===== src/rtl/forwarding_hazard_unit.sv =====
`default_nettype none
// ============================================================================
// Module  : forwarding_hazard_unit
// Brief   : Tracks in-flight destinations, drives operand forwarding selects,
//           stalls decode one cycle on load-use and counts stall cycles.
// Revision: 1.0
// ============================================================================
module forwarding_hazard_unit #(
   parameter int REG_AW = 5,
   parameter int CNT_W  = 8
) (
   input  logic              clk,
   input  logic              rst,
   input  logic [23:0]       ins,
   output logic [1:0]        mux_sel_A,
   output logic [1:0]        mux_sel_B,
   output logic              imm_sel,
   output logic [REG_AW-1:0] RW_dm,
   output logic              stall,
   output logic [CNT_W-1:0]  stall_count
);

   localparam logic [1:0] SEL_BANK = 2'b00;
   localparam logic [1:0] SEL_EX   = 2'b01;
   localparam logic [1:0] SEL_DM   = 2'b10;
   localparam logic [1:0] SEL_WB   = 2'b11;

   logic              dec_imm, dec_valid, dec_load;
   logic [REG_AW-1:0] dec_rd, dec_rs1, dec_rs2;

   logic              ex_valid_q, dm_valid_q, wb_valid_q;
   logic [REG_AW-1:0] ex_rd_q,    dm_rd_q,    wb_rd_q;
   logic              ex_load_q;

   logic              ex_valid_d;
   logic [REG_AW-1:0] ex_rd_d;
   logic              ex_load_d;

   logic [1:0]        sel_a_d, sel_b_d, sel_a_q, sel_b_q;
   logic              imm_d, imm_q;
   logic [REG_AW-1:0] rw_dm_d, rw_dm_q;
   logic [CNT_W-1:0]  cnt_d, cnt_q;
   logic              stall_w;

   assign dec_imm   = ins[23];
   assign dec_load  = ins[21];
   assign dec_rd    = ins[18:14];
   assign dec_rs1   = ins[13:9];
   assign dec_rs2   = ins[8:4];
   // R0 is a write sink: a write to it must never be forwarded.
   assign dec_valid = ins[22] && (dec_rd != '0);

   function automatic logic [1:0] fwd_sel(
      input logic [REG_AW-1:0] src,
      input logic              exv, input logic [REG_AW-1:0] exrd,
      input logic              dmv, input logic [REG_AW-1:0] dmrd,
      input logic              wbv, input logic [REG_AW-1:0] wbrd
   );
      if (exv && exrd == src)      return SEL_EX;
      else if (dmv && dmrd == src) return SEL_DM;
      else if (wbv && wbrd == src) return SEL_WB;
      else                         return SEL_BANK;
   endfunction

   always_comb begin
      stall_w = ex_valid_q && ex_load_q &&
                ((ex_rd_q == dec_rs1) || ((ex_rd_q == dec_rs2) && !dec_imm));
      stall_w = stall_w && !rst;
   end

   always_comb begin
      ex_valid_d = dec_valid;
      ex_rd_d    = dec_rd;
      ex_load_d  = dec_load;
      sel_a_d    = fwd_sel(dec_rs1, ex_valid_q, ex_rd_q, dm_valid_q, dm_rd_q,
                           wb_valid_q, wb_rd_q);
      sel_b_d    = fwd_sel(dec_rs2, ex_valid_q, ex_rd_q, dm_valid_q, dm_rd_q,
                           wb_valid_q, wb_rd_q);
      imm_d      = dec_imm;
      cnt_d      = cnt_q;
      if (stall_w) begin
         // Bubble into EX; the held instruction re-decodes next cycle.
         ex_valid_d = 1'b0;
         ex_rd_d    = '0;
         ex_load_d  = 1'b0;
         sel_a_d    = SEL_BANK;
         sel_b_d    = SEL_BANK;
         imm_d      = 1'b0;
         if (cnt_q != '1) cnt_d = cnt_q + 1'b1;
      end
      rw_dm_d = ex_valid_q ? ex_rd_q : '0;
   end

   always_ff @(posedge clk or posedge rst) begin
      if (rst) begin
         ex_valid_q <= 1'b0;
         ex_rd_q    <= '0;
         ex_load_q  <= 1'b0;
         dm_valid_q <= 1'b0;
         dm_rd_q    <= '0;
         wb_valid_q <= 1'b0;
         wb_rd_q    <= '0;
         sel_a_q    <= SEL_BANK;
         sel_b_q    <= SEL_BANK;
         imm_q      <= 1'b0;
         rw_dm_q    <= '0;
         cnt_q      <= '0;
      end else begin
         ex_valid_q <= ex_valid_d;
         ex_rd_q    <= ex_rd_d;
         ex_load_q  <= ex_load_d;
         dm_valid_q <= ex_valid_q;
         dm_rd_q    <= ex_rd_q;
         wb_valid_q <= dm_valid_q;
         wb_rd_q    <= dm_rd_q;
         sel_a_q    <= sel_a_d;
         sel_b_q    <= sel_b_d;
         imm_q      <= imm_d;
         rw_dm_q    <= rw_dm_d;
         cnt_q      <= cnt_d;
      end
   end

   assign mux_sel_A   = sel_a_q;
   assign mux_sel_B   = sel_b_q;
   assign imm_sel     = imm_q;
   assign RW_dm       = rw_dm_q;
   assign stall       = stall_w;
   assign stall_count = cnt_q;

endmodule
`default_nettype wire


===== config.mk =====
export PLATFORM = asap7
export DESIGN_NAME = forwarding_hazard_unit
export DESIGN_NICKNAME = d
export VERILOG_FILES = /design/src/rtl/forwarding_hazard_unit.sv
export SDC_FILE = /design/constraint.sdc
export NUM_CORES = 1
export LEC_CHECK = 0
export ABC_CLOCK_PERIOD_IN_PS = 332
export BUFFER_PORTS_ARGS = -buffer_cell BUFx2_ASAP7_75t_R
export CELL_PAD_IN_SITES_DETAIL_PLACEMENT = 0
export CELL_PAD_IN_SITES_GLOBAL_PLACEMENT = 2
export CORE_ASPECT_RATIO = 0.7
export CORE_MARGIN = 1
export CORE_UTILIZATION = 37
export CORNER = TC
export DETAILED_ROUTE_END_ITERATION = 6
export PLACE_DENSITY_LB_ADDON = 0.1
export SETUP_SLACK_MARGIN = 50.0
export SYNTH_ARGS = -nofsm -noshare
export SYNTH_HDL_FRONTEND = slang
export SYNTH_SLANG_ARGS = --single-unit

===== constraint.sdc =====
# times in ps, capacitances in fF
create_clock -name clk -period 332 [get_ports clk]
set_input_delay 0 -clock clk [delete_from_list [all_inputs] [get_ports clk]]
set_output_delay 0 -clock clk [all_outputs]
set_load 1 [all_outputs]

==> Word level (Yosys, flattened, before mapping) <==
Index checks and enable logic that the tools add are counted.
{ "word_totals": {"out_inout_bits": 19, "regBits": 37, "wordCells": 49, "inputBits": 26} }
{ "classes": {"muxes": 13, "reduce_logical": 16, "n_addsub": 1, "eq_ne": 7} }
{ "ops": {"columns": ["cell", "count"], "rows": [
  ["== test 5 bit", 6],
  ["2-to-1 mux 2 bit", 8],
  ["logical AND 1 bit", 11],
  ["2-to-1 mux 5 bit", 2],
  ["adder 8 x 1 -> 8 bit, second input constant", 1],
  ["inequality test 8 bit, second input constant", 1],
  ["nonzero test 5 bit", 1],
  ["2-to-1 mux 1 bit", 3],
  ["logical NOT 1 bit", 2],
  ["AND reduction 2 bit", 1],
  ["logical OR 1 bit", 1]
]} }

==> Longest topological paths before layout <==
Gate-level depths: netlist (run 1).
{ "logic_depth": {"word_depth": 6, "mapped_depth": 7, "ltp_nobuf": 5} }

==> Worst setup path before layout (run 1) <==
No wires, ideal clock.
{ "synth_timing": {"path_kind": "register -> register", "startpoint": "reg ex_rd_q[4]", "endpoint": "reg cnt_q[3] (netlist: stall_count[3])", "path_buffers": 1, "path_slack_ps": 37.4, "arrival_time_ps": 269.4, "period_less_slack_ps": 294.6, "required_ps": 306.8, "setup_ps": 25.2, "path_stages_with_launch": 7, "cell_sequence": "DFFASRHQNx1 XNOR2x2 OR5x1 OA21x2 BUFx6f OR5x1 XNOR2x1"} }
{ "synth_via": {"elab_chain_cells": 6, "word_cells_on_any_way": 7, "cone_classes": "2 x eq/ne; 5 x reduce/logical"} }
{ "synth_rtl": {"columns": ["element", "line", "rtl"], "rows": [
  ["start: declaration", "32", "logic [REG_AW-1:0] ex_rd_q, dm_rd_q, wb_rd_q;"],
  ["start signal: assignment", "110", "ex_rd_q <= ex_rd_d;"],
  ["== test 5 bit", "67", "((ex_rd_q == dec_rs1) || ((ex_rd_q == dec_rs2) && !dec_imm));"],
  ["logical AND 1 bit", "67", null],
  ["logical OR 1 bit (*)", "67", null],
  ["logical AND 1 bit (*)", "66", "stall_w = ex_valid_q && ex_load_q &&"],
  ["logical AND 1 bit (*)", "68", "stall_w = stall_w && !rst;"],
  ["AND reduction 2 bit (no source line) (*)", null, null],
  ["end signal: assignment", "120", "cnt_q <= cnt_d;"],
  ["end: declaration", "42", "logic [CNT_W-1:0] cnt_d, cnt_q;"]
]} }
Mark *: on every way between the ends. The rest lies on a longest branch, timed or not.
A chain may end at the register's enable or synchronous reset.

==> Final worst setup path (run 1) <==
{ "layout_timing": {"startpoint": "reg ex_rd_q[3]", "endpoint": "reg cnt_q[1] (netlist: stall_count[1])"} }
The elaborated chain is that of the path after synthesis.

==> results.txt, run 1 <==
Status: finished clean
Yosys top cell area share: 0.5231
HPWL after DPL: 373.9 um
# DRC: 0
Share of layout cells above drive strength 1: 0.4397
# IOs: 45
Clock skew: 5.452 ps
WP data required: 371 ps
Static Leak: 24.32 nW
GRT Overall Usage: 0.05657
Nets: 307
CTS tree: done
Worst hold path class: in2reg
Worst-skew pair later-pin latency: 53 ps
IO Port Bufs: 38
Die height: 9.122 um
CTS Buffer Depth: 2
Global-route wire length before repair: 800 um
Setup WS pre-CTS: 23.31 ps
RSZ-0062 raised after global routing: yes
DR vias/cell: 5.356
Ant. Diodes: 0
Die width: 12.17 um
Synthesized area per cell: 0.1615 um^2
Initial Util: 0.3782
Critical Path Fanout Max: 8
Worst Setup End Kind: flop
Synthesized cell area: 26.81 um^2
Clock root buffer: BUFx2
GPL Wtd Cong: 0.5400
Crit path kind: reg2reg
VDD IR max: 1826 uV
CP arrival: 342 ps
Clock slew at reported path FFs: 36 ps
Logic pwr share: 0.245
Cells after synthesis: 166
Sequential power share: 0.457
Drt first pass iters: 3
Fin worst setup slack: 28.70 ps
#FFs+latches synth: 37
Layout area overhead: 34.20%
Hold Vio Cnt, Final: 0
Final Cycle Share: 0.9136
Final Slew Violations: 0
Ys Warns: 1
Total Power: 0.0002465 W
Post-synth cell types: 24
Worst Tran Pin Value: 119.4 ps
Sink Count: 37
Placement row count: 26
Non-Filler Instances: 334
Slew HR: 0.6268
GR Overflow Total: 0
H-tree Lvls: 2
Initial DRC count: 71
Max Cap Viol: 0
Largest net degree at the start of global routing: 24
Nature of the critical path startpoint: flop
Setup TNS: 0 ps
Psw: 0.00007980 W
Clock Power Share: 0.298
Final setup violation count: 0
Filler cell count in the final layout: 398
Switching Fraction: 0.3237
Post-synth top area cell: DFFASRHQNx1
Num CTS Buffers: 5
PwrDens: 6851 nW/um^2
Placed cell count: 293
Int Power: 0.0001667 W
WL final: 494 um
Ranking of synthesized cells by area: DFFASRHQNx1, XNOR2x2, INVx1
Vias: 1789
Routed Antenna Nets: 0
Vias in the first global route: 1739
Minimum clock period: 303.3 ps
Avg WL per Cell: 1.479 um
Area of placed instances: 32.66 um^2
Die ar.: 111.1 um^2
Seq/Total Area, Yosys: 0.5231
F_max: 3297 MHz
Design area: 35.98 um^2
Core area: 70.89 um^2
[cell usage after synthesis]
library cell,n
AND2x2,9
AND3x1,3
AND4x1,1
AO21x1,3
AO22x1,2
BUFx2,1
BUFx6f,2
DFFASRHQNx1,37
INVx1,34
NAND2x1,2
NOR2x1,10
NOR3x1,1
OA211x2,1
OA21x2,3
OAI21x1,4
OAI22x1,2
OR2x2,3
OR3x1,7
OR4x1,4
OR5x1,7
TIEHIx1,1
XNOR2x1,5
XNOR2x2,20
XOR2x2,4
[cells in the final DEF (no fill, tap or decap)]
cell type     n
NOR3x1        1
BUFx2        68
AND2x2        9
AO22x1        2
XNOR2x1       5
INVx4         1
AO21x1        3
OR2x6         1
BUFx8         1
BUFx3        12
DFFASRHQNx1  37
OR4x1         4
NOR2x1       10
TIEHIx1      37
NAND2x1       2
OR3x1         7
AND3x1        3
OAI21x1       4
XNOR2x2      20
OA21x2        3
OA211x2       1
OR5x1         7
XOR2x2        4
INVx1        33
OAI22x1       2
INVx3         1
INVx2         1
OR2x2         2
AND4x1        1
[path summary, 6_finish.rpt]
check	from	to	slack [ps]	cells past startpoint
max in group asynchronous	rst	wb_rd_q[2]	230	5
min in group asynchronous	rst	ex_rd_q[3]	4	4
min	ins[6]	mux_sel_B[1]	2	5
max	ex_rd_q[3]	stall_count[1]	29	6
min reg2reg	dm_valid_q	wb_valid_q	55	1
max reg2reg	ex_rd_q[3]	stall_count[1]	29	6
[cells by family after synthesis]
kind of cell | Yosys count | synth area share
AND/OR/NAND/NOR | 47 | 0.1664
flip-flops | 37 | 0.5231
buffers and inverters | 37 | 0.06906
XOR/XNOR | 29 | 0.1762
AO/OA/AOI/OAI | 15 | 0.06362
other | 1 | 0.001631
[stage by stage]
step | util | hold slack [ps]
finish | 0.5076 | 2.486
global placement | 0.4607 | 18.74
floorplan | - | 1.626
global route | 0.5076 | 1.118
detailed placement | 0.4607 | 18.74
CTS | 0.5060 | 0.3143
[state kept, by name (all words and copies together) (netlist names)]
signal,count
stall_count,8
mux_sel_B,2
ex_load_q,1
dm_rd_q,5
dm_valid_q,1
imm_sel,1
wb_rd_q,5
mux_sel_A,2
ex_valid_q,1
RW_dm,5
wb_valid_q,1
ex_rd_q,5
[layout make-up]
class / instances / area (um^2) / area share
Multi-Input combinational cell: 91 / 10.98 / 0.3051
Timing Repair Buffer: 75 / 5.642 / 0.1568
Sequential cell: 37 / 14.03 / 0.3898
Clock buffer: 6 / 0.5395 / 0.01499
Inverter: 34 / 1.502 / 0.04173
Clock inverter: 2 / 0.1604 / 0.004457
Tap cell: 52 / 1.516 / 0.04214
Tie cell: 37 / 1.618 / 0.04498
[power by group through the flow]
stage | registers [W] | logic [W] | clock network (W)
6_report | 0.000113 | 0.0000605 | 0.0000734
5_1_grt | 0.000113 | 0.0000639 | 0.0000777
2_1_floorplan | 0.000117 | 0.0000356 | 0
4_1_cts | 0.000113 | 0.0000604 | 0.0000756
3_5_place_dp | 0.000116 | 0.0000534 | 0
3_3_place_gp | 0.000116 | 0.0000534 | 0
[worst max-delay path, stage by stage (launching register included)]
cell	delay, ps
DFFASRHQNx1	74
XNOR2x2	40
OR5x1	50
OA21x2	30
BUFx3	27
OR3x1	35
XNOR2x2	31
[metal layers]
metal	vias up	wire (um)	track usage	part of all wire
M7	-	0	0	0
M6	0	0	0	0
M5	0	20	0.02171	0.040
M4	27	42	0.02466	0.085
M3	72	223	0.09786	0.45
M2	983	208	0.1363	0.42
M1	707	-	-	-
[repair_timing]
action                                  CTS  global route
endpoints found under the setup margin   20            21
endpoints found under the hold margin    23             0
pin swaps                                 2             3
hold buffers                             26             0
gates resized for setup                   1             2
setup buffers                             6             1
No activity file was read; power rests on OpenSTA's default activity.
==> run 2, diff against run 1 <==
--- a/config.mk
+++ b/config.mk
@@ -14,6 +14,7 @@
 export CORE_UTILIZATION = 37
 export CORNER = TC
 export DETAILED_ROUTE_END_ITERATION = 6
+export GPL_TIMING_DRIVEN = 0
 export PLACE_DENSITY_LB_ADDON = 0.1
 export SETUP_SLACK_MARGIN = 50.0
 export SYNTH_ARGS = -nofsm -noshare
==> results.txt, run 2 (synthesis results as in run 1) <==
Placement row count: 26 (unchanged)
F_max: 2984 MHz (was 3297 MHz)
Clock Power Share: 0.344 (was 0.298)
RSZ-0062 raised after global routing: yes (unchanged)
Critical Path Start: ex_rd_q[3] (unchanged)
Static Leak: 29.29 nW (was 24.32 nW)
Critical path, cell by cell: XNOR2x2 -> OR5x1 -> OA21x2 -> BUFx6f -> OR2x6 -> BUFx12f -> INVx3 -> BUFx6f (was XNOR2x2 -> OR5x1 -> OA21x2 -> BUFx3 -> OR3x1 -> XNOR2x2)
Final setup violation count: 1 (was 0)
Initial DRC count: 63 (was 71)
Non-Filler Instances: 344 (was 334)
Avg WL per Cell: 1.509 um (was 1.479 um)
# IOs: 45 (unchanged)
Nature of the critical path startpoint: flop (unchanged)
WP data required: 332 ps (was 371 ps)
Worst Tran Pin Value: 122.8 ps (was 119.4 ps)
Die ar.: 111.1 um^2 (unchanged)
Design area: 37.95 um^2 (was 35.98 um^2)
Worst-skew pair later-pin latency: 54 ps (was 53 ps)
CTS Buffer Depth: 2 (unchanged)
# DRC: 0 (unchanged)
WL final: 519 um (was 494 um)
Layout area overhead: 41.54% (was 34.20%)
Drt first pass iters: 3 (unchanged)
Worst R2R Setup Slack: 2 ps (was 29 ps)
Core area: 70.89 um^2 (unchanged)
Clock root buffer: BUFx2 (unchanged)
Slowest stage delay, CP: 75 ps (was 74 ps)
Worst Setup End Kind: output port (was flop)
Slowest CP cell: DFFASRHQNx1 (unchanged)
Commonest non-fill, non-tap cells in the layout: BUFx2, DFFASRHQNx1, TIEHIx1, INVx1, XNOR2x2 (unchanged)
Worst hold path class: in2reg (unchanged)
Global-route wire length before repair: 832 um (was 800 um)
Vias in the first global route: 1771 (was 1739)
Hold path startpoint: ins[6] (unchanged)
CP arrival: 335 ps (was 342 ps)
Ant. Diodes: 0 (unchanged)
Placed cell count: 292 (was 293)
DR vias/cell: 5.483 (was 5.356)
Minimum clock period: 335.2 ps (was 303.3 ps)
Vias: 1886 (was 1789)
Status: finished, violations left (was finished clean)
Final Slew Violations: 0 (unchanged)
Reg2reg start: ex_rd_q[3] (unchanged)
Hold Vio Cnt, Final: 0 (unchanged)
Sequential power share: 0.428 (was 0.457)
Num CTS Buffers: 5 (unchanged)
GPL Wtd Cong: 0.5442 (was 0.5400)
Clock slew at reported path FFs: 34 ps (was 36 ps)
Final Cycle Share: 1.010 (was 0.9136)
Setup WS pre-CTS: 17.72 ps (was 23.31 ps)
Sink Count: 37 (unchanged)
IO Port Bufs: 38 (unchanged)
VDD IR max: 1710 uV (was 1826 uV)
Slew HR: 0.6162 (was 0.6268)
Initial Util: 0.3782 (unchanged)
Worst path most repeated cell: BUFx6f (was XNOR2x2)
Max Cap Viol: 0 (unchanged)
Final cell utilization of the core: 0.5354 (was 0.5076)
Die width: 12.17 um (unchanged)
CTS tree: done (unchanged)
Crit path kind: reg2out (was reg2reg)
Routed wl M4: 34 um (was 42 um)
Nets: 317 (was 307)
Max reg flops: 8 (unchanged)
GR Overflow Total: 0 (unchanged)
Most common cell after layout, fill and taps aside: BUFx2 (unchanged)
Psw: 0.00007879 W (was 0.00007980 W)
Logic pwr share: 0.228 (was 0.245)
PwrDens: 7033 nW/um^2 (was 6851 nW/um^2)
Clock skew: 4.984 ps (was 5.452 ps)
Largest net degree at the start of global routing: 38 (was 24)
HPWL after DPL: 371.3 um (was 373.9 um)
H-tree Lvls: 2 (unchanged)
Total Power: 0.0002669 W (was 0.0002465 W)
Switching Fraction: 0.2952 (was 0.3237)
Routed Antenna Nets: 0 (unchanged)
GRT Overall Usage: 0.05915 (was 0.05657)
M2 WL: 240 um (was 208 um)
Max layer used: M5 (unchanged)
Area of placed instances: 32.67 um^2 (was 32.66 um^2)
Fin worst setup slack: -3.158 ps (was 28.70 ps)
WL M3: 221 um (was 223 um)
Failing checks: setup timing
Die height: 9.122 um (unchanged)
Int Power: 0.0001881 W (was 0.0001667 W)
Critical Path Fanout Max: 3 (was 8)
Share of layout cells above drive strength 1: 0.4589 (was 0.4397)
[run 2: cell count changes in the layout (fill, tap and decap cells not counted), sizes merged]
cell / delta
BUF: +12
INV: -2
[run 2: area by class of cell]
| type | count | area, um^2 |
|---|---|---|
| Buffer | 3 | 0.4811 |
| Clock buffer | 8 | 0.9185 |
| Fill cell | 422 | 32.94 |
| Inverter | 34 | 1.516 |
| Multi-Input combinational cell | 91 | 10.98 |
| Sequential cell | 37 | 14.03 |
| Tap cell | 52 | 1.516 |
| Tie cell | 37 | 1.618 |
| Timing Repair Buffer | 82 | 6.896 |
[run 2: worst paths after layout]
path | to | cells after the start
worst min register to register | wb_valid_q | 1
worst max register to register | stall_count[7] | 9
max in group asynchronous | wb_rd_q[2] | 5
worst min-delay path | mux_sel_B[1] | 5
min in group asynchronous | RW_dm[4] | 4
worst max-delay path | stall | 8
[run 2: per-layer routing]
metal,vias to the layer above,global-route usage
M1,726,-
M2,1059,0.1485
M3,73,0.09594
M4,28,0.02573
M5,0,0.02465
M6,0,0
M7,-,0
[run 2: power groups by stage]
stage               registers [W]  logic [W]  clock network [W]
floorplan                0.000117  0.0000356                  0
global placement         0.000118  0.0000498                  0
detailed placement       0.000118  0.0000499                  0
CTS                      0.000114  0.0000593          0.0000927
global route             0.000115  0.0000640          0.0000966
finish                   0.000114  0.0000609          0.0000918
[run 2: metrics by stage]
stage               TNS, ps  hold WS, ps
floorplan                 0        1.626
global placement          0        18.84
detailed placement        0        18.95
CTS                  -2.381       0.8665
global route         -21.54        3.440
finish               -3.158       0.7772
[run 2: worst max-delay path: cells and delay by family (launching register included)]
kind                   cells  cell delay [ps]
AND/OR/NAND/NOR            2               80
flip-flops                 1               75
buffers and inverters      4               56
XOR/XNOR                   1               40
AO/OA/AOI/OAI              1               28
[run 2: timing repair]
item                                   4_1_cts  5_1_grt
endpoints found under the hold margin        8       12
resized for setup                           10        7
setup endpoints to repair                   18       21
gates cloned                                 0        1
pin swaps                                    9        6
hold buffers                                24        2
setup buffers                               13        2
==> run 3, diff against run 2 <==
--- a/config.mk
+++ b/config.mk
@@ -15,8 +15,10 @@
 export CORNER = TC
 export DETAILED_ROUTE_END_ITERATION = 6
 export GPL_TIMING_DRIVEN = 0
+export MAX_ROUTING_LAYER = M5
 export PLACE_DENSITY_LB_ADDON = 0.1
 export SETUP_SLACK_MARGIN = 50.0
+export SLEW_MARGIN = 20
 export SYNTH_ARGS = -nofsm -noshare
 export SYNTH_HDL_FRONTEND = slang
 export SYNTH_SLANG_ARGS = --single-unit
==> results.txt, run 3 (synthesis results as in run 1) <==
Status: finished, violations left (unchanged)
Failing checks: setup timing (unchanged)
Worst-skew pair later-pin latency: 54 ps (about the same)
Static Leak: 28.91 nW (was 29.29 nW)
Logic pwr share: 0.226 (was 0.228)
PwrDens: 7063 nW/um^2 (was 7033 nW/um^2)
# DRC: 0 (unchanged)
Minimum clock period: 335.1 ps (was 335.2 ps)
Core area: 70.89 um^2 (unchanged)
HPWL after DPL: 371.3 um (unchanged)
Die width: 12.17 um (unchanged)
M2 Resource Use GR: 0.1535 (was 0.1485)
Total Power: 0.0002661 W (was 0.0002669 W)
Gr busiest metal: M2 (unchanged)
GR Overflow Total: 0 (unchanged)
Hold Slack: 1.287 ps (was 0.7772 ps)
CTS Buffer Depth: 2 (unchanged)
Final Cycle Share: 1.009 (was 1.010)
Setup TNS: -3.114 ps (was -3.158 ps)
CP arrival: 335 ps (about the same)
Delay-heaviest family, CP: simple AND/OR/NAND/NOR gates (unchanged)
Final Slew Violations: 0 (unchanged)
H-tree Lvls: 2 (unchanged)
Slowest CP cell: DFFASRHQNx1 (unchanged)
Share of layout cells above drive strength 1: 0.4586 (was 0.4589)
CTS tree: done (unchanged)
Buf+Inv Stages, Crit Path: 4 (unchanged)
Max reg flops: 8 (unchanged)
Avg WL per Cell: 1.529 um (was 1.509 um)
Drt first pass iters: 3 (unchanged)
Int Power: 0.0001873 W (was 0.0001881 W)
Initial Util: 0.3782 (unchanged)
Slew HR: 0.5093 (was 0.6162)
Slowest stage delay, CP: 75 ps (about the same)
Area of placed instances: 32.69 um^2 (was 32.67 um^2)
Critical Path Fanout Max: 3 (unchanged)
Vias: 1877 (was 1886)
M4 Use GR: 0.02323 (was 0.02573)
Clock slew at reported path FFs: 33 ps (was 34 ps)
Clock root buffer: BUFx2 (unchanged)
Die height: 9.122 um (unchanged)
Worst hold path class: in2reg (unchanged)
Sequential power share: 0.429 (was 0.428)
Worst path most repeated cell: BUFx6f (unchanged)
Hold Vio Cnt, Final: 0 (unchanged)
VDD IR max: 1701 uV (was 1710 uV)
Design area: 37.67 um^2 (was 37.95 um^2)
Clock skew: 5.030 ps (was 4.984 ps)
Final setup violation count: 1 (unchanged)
M3 Track Usage GR: 0.09786 (was 0.09594)
Die ar.: 111.1 um^2 (unchanged)
RSZ-0062 raised after global routing: yes (unchanged)
WP data required: 332 ps (about the same)
Vias in the first global route: 1782 (was 1771)
WL final: 523 um (was 519 um)
Nets: 315 (was 317)
Num CTS Buffers: 5 (unchanged)
Placed cell count: 292 (unchanged)
Max Cap Viol: 0 (unchanged)
Ant. Diodes: 0 (unchanged)
Largest net degree at the start of global routing: 38 (unchanged)
Placement row count: 26 (unchanged)
Nature of the critical path startpoint: flop (unchanged)
Sink Count: 37 (unchanged)
Crit path kind: reg2out (unchanged)
Initial DRC count: 49 (was 63)
Routed Antenna Nets: 0 (unchanged)
Worst Tran Pin Value: 157.0 ps (was 122.8 ps)
Most common cell after layout, fill and taps aside: BUFx2 (unchanged)
Fin worst setup slack: -3.114 ps (was -3.158 ps)
IO Port Bufs: 38 (unchanged)
Commonest non-fill, non-tap cells in the layout: BUFx2, DFFASRHQNx1, TIEHIx1, INVx1, XNOR2x2 (unchanged)
Layout area overhead: 40.51% (was 41.54%)
Global-route wire length before repair: 841 um (was 832 um)
Psw: 0.00007878 W (was 0.00007879 W)
DR vias/cell: 5.488 (was 5.483)
F_max: 2984 MHz (about the same)
Critical path, cell by cell: XNOR2x2 -> OR5x1 -> OA21x2 -> BUFx6f -> OR2x6 -> BUFx12f -> INVx3 -> BUFx6f (unchanged)
Non-Filler Instances: 342 (was 344)
Worst Setup End Kind: output port (unchanged)
GPL Wtd Cong: 0.5480 (was 0.5442)
Clock Power Share: 0.345 (was 0.344)
GRT Overall Usage: 0.07759 (was 0.05915)
Switching Fraction: 0.2961 (was 0.2952)
# IOs: 45 (unchanged)
-- run 3: timing repair --
action / CTS / global route
endpoints found under the setup margin: 18 / 21
setup buffers: 13 / 2
cloned: 0 / 1
hold endpoints to repair: 45 / 0
pin swaps: 9 / 6
resized for setup: 10 / 7
hold buffers: 26 / 0
-- run 3: area by class of cell --
class | count | area (um^2)
clock buffer | 8 | 0.9185
buffer | 3 | 0.4811
tap | 52 | 1.516
sequential | 37 | 14.03
inverter | 34 | 1.531
timing repair buffer | 80 | 6.605
fill | 423 | 33.21
multi-input combinational | 91 | 10.98
tie | 37 | 1.618
-- run 3: path summary, 6_finish.rpt --
| check | start | end | slack, ps | cells past startpoint |
|---|---|---|---|---|
| min in group asynchronous | rst | stall_count[6] | 14 | 4 |
| worst max-delay path | ex_rd_q[3] | stall | -3 | 8 |
| max in group asynchronous | rst | mux_sel_B[0] | 283 | 4 |
| worst min register to register | dm_valid_q | wb_valid_q | 55 | 1 |
| worst min-delay path | ins[6] | mux_sel_B[1] | 1 | 5 |
| worst max register to register | ex_rd_q[3] | stall_count[7] | 2 | 9 |
-- run 3: per-layer routing --
metal / up-vias / wire length, um / share of wire
M1: 722 / - / -
M2: 1045 / 242 / 0.46
M3: 82 / 222 / 0.42
M6: 0 / 0 / 0
M7: - / 0 / 0
M5: 0 / 20 / 0.038
M4: 28 / 37 / 0.071
-- run 3: power groups by stage --
stage,clock [W],sequential [W],combinational (W)
2_1_floorplan,0,0.000117,0.0000356
3_3_place_gp,0,0.000118,0.0000498
3_5_place_dp,0,0.000118,0.0000500
4_1_cts,0.0000927,0.000114,0.0000597
5_1_grt,0.0000966,0.000115,0.0000630
6_report,0.0000919,0.000114,0.0000601
-- run 3: metrics by stage --
step / worst slack [ps] / utilization
3_3_place_gp: 16.35 / 0.4609
3_5_place_dp: 17.65 / 0.4611
4_1_cts: -2.455 / 0.5237
5_1_grt: -13.06 / 0.5315
2_1_floorplan: 41.46 / -
6_report: -3.114 / 0.5315
-- run 3: worst min-delay path, delay by kind of cell --
kind | cells | cell delay (ps)
AOI/OAI and AO/OA | 1 | 12
and+or+nand+nor | 3 | 42
buffers and inverters | 1 | 20
